<file path="src/rtl/billiard_pkg.sv">
// billiard_pkg: shared types and constants for the cue-ball speed path.
package billiard_pkg;
    localparam int DEF_SPEED_W = 11;
    localparam int EDGE_LEFT   = 0;
    localparam int EDGE_RIGHT  = 1;
    localparam int EDGE_TOP    = 2;
    localparam int EDGE_BOTTOM = 3;
    typedef enum logic {IDLE, ROLLING} ball_state_t;
    typedef logic signed [DEF_SPEED_W-1:0] speed_t;
endpackage

</file>
<file path="src/rtl/speed_axis_update.sv">
// speed_axis_update: one axis of the per-frame update (reflect toward edge, friction, saturate).
module speed_axis_update #(
    parameter int SPEED_W       = 11,
    parameter int MAX_SPEED     = 511,
    parameter int FRICTION_STEP = 2
) (
    input  logic signed [SPEED_W-1:0] i_speed,
    input  logic                      i_neg_hit,
    input  logic                      i_pos_hit,
    input  logic                      i_friction_en,
    output logic signed [SPEED_W-1:0] o_speed
);
    localparam logic signed [SPEED_W:0]   STEP  = (SPEED_W+1)'(FRICTION_STEP);
    localparam logic signed [SPEED_W:0]   MAXV  = (SPEED_W+1)'(MAX_SPEED);
    localparam logic signed [SPEED_W:0]   NMAXV = -MAXV;
    localparam logic signed [SPEED_W-1:0] OMAX  = SPEED_W'(MAX_SPEED);
    localparam logic signed [SPEED_W-1:0] OMIN  = -OMAX;
    logic signed [SPEED_W:0] w_ext, w_refl, w_fric;
    logic                    w_flip;
    // one extra bit so negating the most negative speed cannot overflow
    always_comb begin
        w_ext   = {i_speed[SPEED_W-1], i_speed};
        w_flip  = (i_neg_hit && !i_pos_hit && w_ext < 0) || (i_pos_hit && !i_neg_hit && w_ext > 0);
        w_refl  = w_flip ? -w_ext : w_ext;
        w_fric  = !i_friction_en ? w_refl :
                  w_refl > STEP  ? w_refl - STEP :
                  w_refl < -STEP ? w_refl + STEP : '0;
        o_speed = w_fric > MAXV ? OMAX : w_fric < NMAXV ? OMIN : w_fric[SPEED_W-1:0];
    end
endmodule

</file>
<file path="src/rtl/ball_speed_controller.sv">
// ball_speed_controller: cue-ball X/Y speed with strike launch, border reflection,
// frame-rate friction and a saturating hit counter.
module ball_speed_controller
    import billiard_pkg::*;
#(
    parameter int SPEED_W         = DEF_SPEED_W,
    parameter int MAX_SPEED       = 511,
    parameter int FRICTION_PERIOD = 4,
    parameter int FRICTION_STEP   = 2,
    parameter int HIT_CNT_W       = 8
) (
    input  logic                      clk,
    input  logic                      resetN,
    input  logic                      startOfFrame,
    input  logic                      collision,
    input  logic [3:0]                hit_edge_code,
    input  logic                      SingleHitPulse,
    input  logic                      strike,
    input  logic signed [SPEED_W-1:0] strike_x,
    input  logic signed [SPEED_W-1:0] strike_y,
    output logic signed [SPEED_W-1:0] Xspeed,
    output logic signed [SPEED_W-1:0] Yspeed,
    output logic                      ball_moving,
    output logic [HIT_CNT_W-1:0]      hit_count
);
    localparam int                        FC_W    = FRICTION_PERIOD > 1 ? $clog2(FRICTION_PERIOD) : 1;
    localparam logic [FC_W-1:0]           FC_LAST = FC_W'(FRICTION_PERIOD - 1);
    localparam logic signed [SPEED_W-1:0] MAXV    = SPEED_W'(MAX_SPEED);
    ball_state_t                r_state;
    logic [3:0]                 r_edge;
    logic [FC_W-1:0]            r_fcnt;
    logic signed [SPEED_W-1:0]  r_x, r_y;
    logic                       r_moving;
    logic [HIT_CNT_W-1:0]       r_hits;
    logic                       w_fric;
    logic signed [SPEED_W-1:0]  w_x_next, w_y_next, w_sx, w_sy;
    assign w_fric = r_fcnt == FC_LAST;
    assign w_sx   = strike_x > MAXV ? MAXV : strike_x < -MAXV ? -MAXV : strike_x;
    assign w_sy   = strike_y > MAXV ? MAXV : strike_y < -MAXV ? -MAXV : strike_y;
    assign Xspeed      = r_x;
    assign Yspeed      = r_y;
    assign ball_moving = r_moving;
    assign hit_count   = r_hits;
    speed_axis_update #(.SPEED_W(SPEED_W), .MAX_SPEED(MAX_SPEED), .FRICTION_STEP(FRICTION_STEP)) u_x (
        .i_speed(r_x), .i_neg_hit(r_edge[EDGE_LEFT]), .i_pos_hit(r_edge[EDGE_RIGHT]),
        .i_friction_en(w_fric), .o_speed(w_x_next)
    );
    speed_axis_update #(.SPEED_W(SPEED_W), .MAX_SPEED(MAX_SPEED), .FRICTION_STEP(FRICTION_STEP)) u_y (
        .i_speed(r_y), .i_neg_hit(r_edge[EDGE_TOP]), .i_pos_hit(r_edge[EDGE_BOTTOM]),
        .i_friction_en(w_fric), .o_speed(w_y_next)
    );
    always_ff @(posedge clk or negedge resetN) begin
        if (!resetN) begin
            r_state  <= IDLE;
            r_edge   <= '0;
            r_fcnt   <= '0;
            r_x      <= '0;
            r_y      <= '0;
            r_moving <= 1'b0;
            r_hits   <= '0;
        end else begin
            // a frame pulse consumes the latch; same-cycle collisions seed the next frame
            r_edge <= startOfFrame ? (collision ? hit_edge_code : 4'd0)
                                   : (collision ? r_edge | hit_edge_code : r_edge);
            if (r_state == IDLE) begin
                if (strike) begin
                    r_x    <= w_sx;
                    r_y    <= w_sy;
                    r_hits <= '0;
                    r_fcnt <= '0;
                    if (w_sx != '0 || w_sy != '0) begin
                        r_state  <= ROLLING;
                        r_moving <= 1'b1;
                    end
                end
            end else begin
                if (SingleHitPulse && !(&r_hits))
                    r_hits <= r_hits + HIT_CNT_W'(1);
                if (startOfFrame) begin
                    r_x    <= w_x_next;
                    r_y    <= w_y_next;
                    r_fcnt <= w_fric ? '0 : r_fcnt + FC_W'(1);
                    if (w_x_next == '0 && w_y_next == '0) begin
                        r_state  <= IDLE;
                        r_moving <= 1'b0;
                    end
                end
            end
        end
    end
endmodule

</file>
<file path="config.mk">
export PLATFORM = ihp-sg13g2
export DESIGN_NAME = ball_speed_controller
export DESIGN_NICKNAME = d
export VERILOG_FILES = /design/src/rtl/billiard_pkg.sv /design/src/rtl/speed_axis_update.sv /design/src/rtl/ball_speed_controller.sv
export SDC_FILE = /design/constraint.sdc
export NUM_CORES = 1
export LEC_CHECK = 0
export ABC_AREA = 1
export BUFFER_PORTS_ARGS = -buffer_cell sg13g2_buf_1
export CAP_MARGIN = 20
export CORE_UTILIZATION = 55
export CTS_CLUSTER_SIZE = 8
export DETAILED_ROUTE_END_ITERATION = 8
export GPL_TIMING_DRIVEN = 0
export PLACE_DENSITY = 0.86
export SYNTH_ARGS = -nofsm -noshare
export SYNTH_HDL_FRONTEND = slang
export SYNTH_SLANG_ARGS = --single-unit
</file>
<file path="constraint.sdc">
create_clock -name clk -period 4.9 [get_ports clk]
set_clock_uncertainty 0.05 [all_clocks]
set_input_delay 0.245 -clock clk [delete_from_list [all_inputs] [get_ports clk]]
set_output_delay 0.245 -clock clk [all_outputs]
set_load 0.03 [all_outputs]
</file>
==> qor.csv <==
metric;value;unit
Leak;289;nW
Clock Latency Late Sink;0.23;ns
share of power burned in combinational logic;60.1;%
number of synthesized register bits;36;
clock buffer depth;2;
fin area;7170;um^2
Cell variety after synth;29;
Tightest Hold Check Type;in -> reg;
Seq/Total Area, Yosys;27.4;%
die span in x;143;um
pin count of the biggest net entering global routing;9;
PostCTS Resize Cnt;0;
final hold violations;0;
hold_sp;hit_edge_code[1];
global-route wire length before repair;24600;um
post-CTS setup buffer count;0;
syn_area_per_cell;11.1;um^2
DR vias;4185;
Placed Cells;658;
Crit Path Class;reg -> reg;
sw power;0.000883;W
PwrDens;262;nW/um^2
drc violations;0;
Metal3 wire len;6710;um
Max Cap Viol;0;
Fmax;294;MHz
RSZ-0062 raised after global routing;false;
Die Span Y;143;um
TritonCTS clock tree;built;
mapped cell area;6430;um^2
time the worst path needs with I/O delays and setup;3.41;ns
H-tree depth;3;
ant diodes;0;
DRT antenna net count;0;
CP peak stage delay;0.23;ns
full die area;20500;um^2
share of total power in the clock network;7.6;%
worst hold path cell count;3;
largest family of logic cells by synthesized area;simple AND/OR/NAND/NOR gates;
nets;701;
Reg2Reg Depth;28;
total core area;11400;um^2
final WL;15400;um
Non-Filler Instances;671;
Syn Inst Count;577;
I/O Buffers;62;
Clock Sinks;36;
xor and xnor area share after synthesis;5.64;%
Post-CTS Hold Buffers;0;
crit path DAT;3.47;ns
Reg power frac;32.3;%
peak supply drop;3.13;mV
syn_nets;609;
hold endpoint;r_edge[1];
initial antenna violation count;0;
Pwr Total;0.00188;W
most used cell along the critical path;nand2_1;
Critical R2R Launch;Yspeed[0];
final core utilization;63.0;%
Required @ worst endpoint;4.96;ns
Crit. Startpoint;Yspeed[0];
Total GRT Usage;10.5;%
pins over their slew limit;0;
CTS Root Cell;buf_4;
setup TNS;0;ns
CTS clk-pin slew, worst paths;0.05;ns
Fillers;661;
P&R area growth vs syn;11.5;%
max-fanout violation count;0;
Via density;6.24;
per-cell routed wire length;22.9;um
routability cong.;0.557;
Rel. slew slack;89.0;%
post-DP HPWL;12800;um
critical path's slowest cell;nand4_1;
crit share post-route;69.5;%
Switching Share;46.9;%
placed inst area;7020;um^2
critical path launch point type;flop;
mux contribution to synthesized area;0.282;%
routed wl Metal4;892;um
share of layout cells above drive strength 1;7.15;%
grt total ovfl;0;
DR iter-0 viols;379;
CP max FO;8;
area fraction in and, or, nand and nor cells after synthesis;42.6;%
Pint;0.000997;W
Yosys Warn Count;1;
Compound-Gate Fraction of Synth Area;14.1;%
DRT Pass-1 Iters;4;
CTS Buf Count;9;
Setup-failing EPs final;0;
outcome;finished clean;
I/O Pins;63;
capture point of the worst reg-to-reg path;ball_moving;
num rows;28;
wl on Metal2;7760;um
Initial Util;56.5;%
vias in the first global route;3986;
Tap Count;0;
CP endpoint kind;flop;
reg2reg setup slack;1.49;ns
commonest non-fill, non-tap cells in the layout;nand2_1, buf_1, inv_1;
worst-margin pin slew;0.275;ns
leading cell type in the layout, fill and taps excluded;nand2_1;
-- area by class of cell --
| cell class | count | area [um^2] | share of cell area (%) |
|---|---|---|---|
| clock inverter | 4 | 21.8 | 0.304 |
| timing repair buffer | 81 | 588 | 8.20 |
| multi-input combinational | 446 | 4030 | 56.1 |
| clock buffer | 9 | 131 | 1.82 |
| sequential | 36 | 1760 | 24.6 |
| inverter | 79 | 441 | 6.15 |
| buffer | 16 | 200 | 2.78 |
-- routing by layer --
metal | part of all wire [%] | vias up | track usage (%)
Metal1 | - | 2092 | -
Metal3 | 44 | 196 | 15.7
Metal4 | 5.8 | 6 | 0.160
Metal5 | 0.23 | - | 0
Metal2 | 50 | 1891 | 27.4
-- state kept, by name, indices dropped and copies added, names as in the netlist --
signal and flops:
r_fcnt 2, Xspeed 10, r_state 1, hit_count 8, r_edge 4, Yspeed 10
ball_moving 1
-- cells in the mapped netlist --
cell type	instances	area [um^2]
nor3_1	10	90.7
nand2b_1	16	145
inv_2	3	21.8
a21oi_1	36	327
xnor2_1	25	363
nor2b_1	5	45.4
and2_1	2	18.1
nor2_1	48	348
inv_1	75	408
nand2_2	13	142
buf_4	4	58.1
nor3_2	5	81.6
nor2b_2	3	38.1
buf_8	1	23.6
nand3_1	58	526
nor2_2	8	87.1
dfrbpq_1	36	1760
inv_4	1	10.9
nand2_1	136	987
nand4_1	12	131
nor4_1	3	32.7
buf_1	10	72.6
a21o_1	4	50.8
a22oi_1	7	75.9
nand3b_1	5	63.5
mux2_1	1	18.1
o21ai_1	47	426
buf_16	1	45.4
a221oi_1	2	29.0
-- power by group through the flow --
stage / clock [W] / combinational (W) / sequential [W]
after global routing: 0.000158 / 0.00125 / 0.000618
after global placement: 0 / 0.00106 / 0.000606
after floorplan: 0 / 0.000748 / 0.000690
after CTS: 0.000145 / 0.00112 / 0.000606
after detailed placement: 0 / 0.00111 / 0.000611
final: 0.000143 / 0.00113 / 0.000607
-- stage by stage --
step / hold WS, ns / setup WS [ns]
detailed placement: 0.242 / 1.57
global placement: 0.240 / 1.81
finish: 0.134 / 1.49
floorplan: 0.230 / 2.23
CTS: 0.122 / 1.55
global route: 0.135 / 1.18
-- worst max-delay path: cells and delay by family (launching register included) --
kind          cells  cell delay, ns
simple gates     23            2.45
buf+inv           4            0.41
flops             1            0.21
xor+xnor          1            0.17
-- logic make-up (layout without fill, tap and decap cells) --
logic type / Yosys count / in the layout
and+or+nand+nor: 324 / 324
muxes: 1 / 1
xor gates and xnor gates: 25 / 25
DFF: 36 / 36
buffers and inverters: 95 / 189
AOI/OAI and AO/OA: 96 / 96
-- worst max path at each step --
stage	to	slack [ns]
after floorplan	ball_moving	2.23
final	ball_moving	1.49
after CTS	ball_moving	1.55
after global placement	ball_moving	1.81
after global routing	r_state	1.18
after detailed placement	ball_moving	1.57
Note: power is estimated with default switching activity, not from simulation.
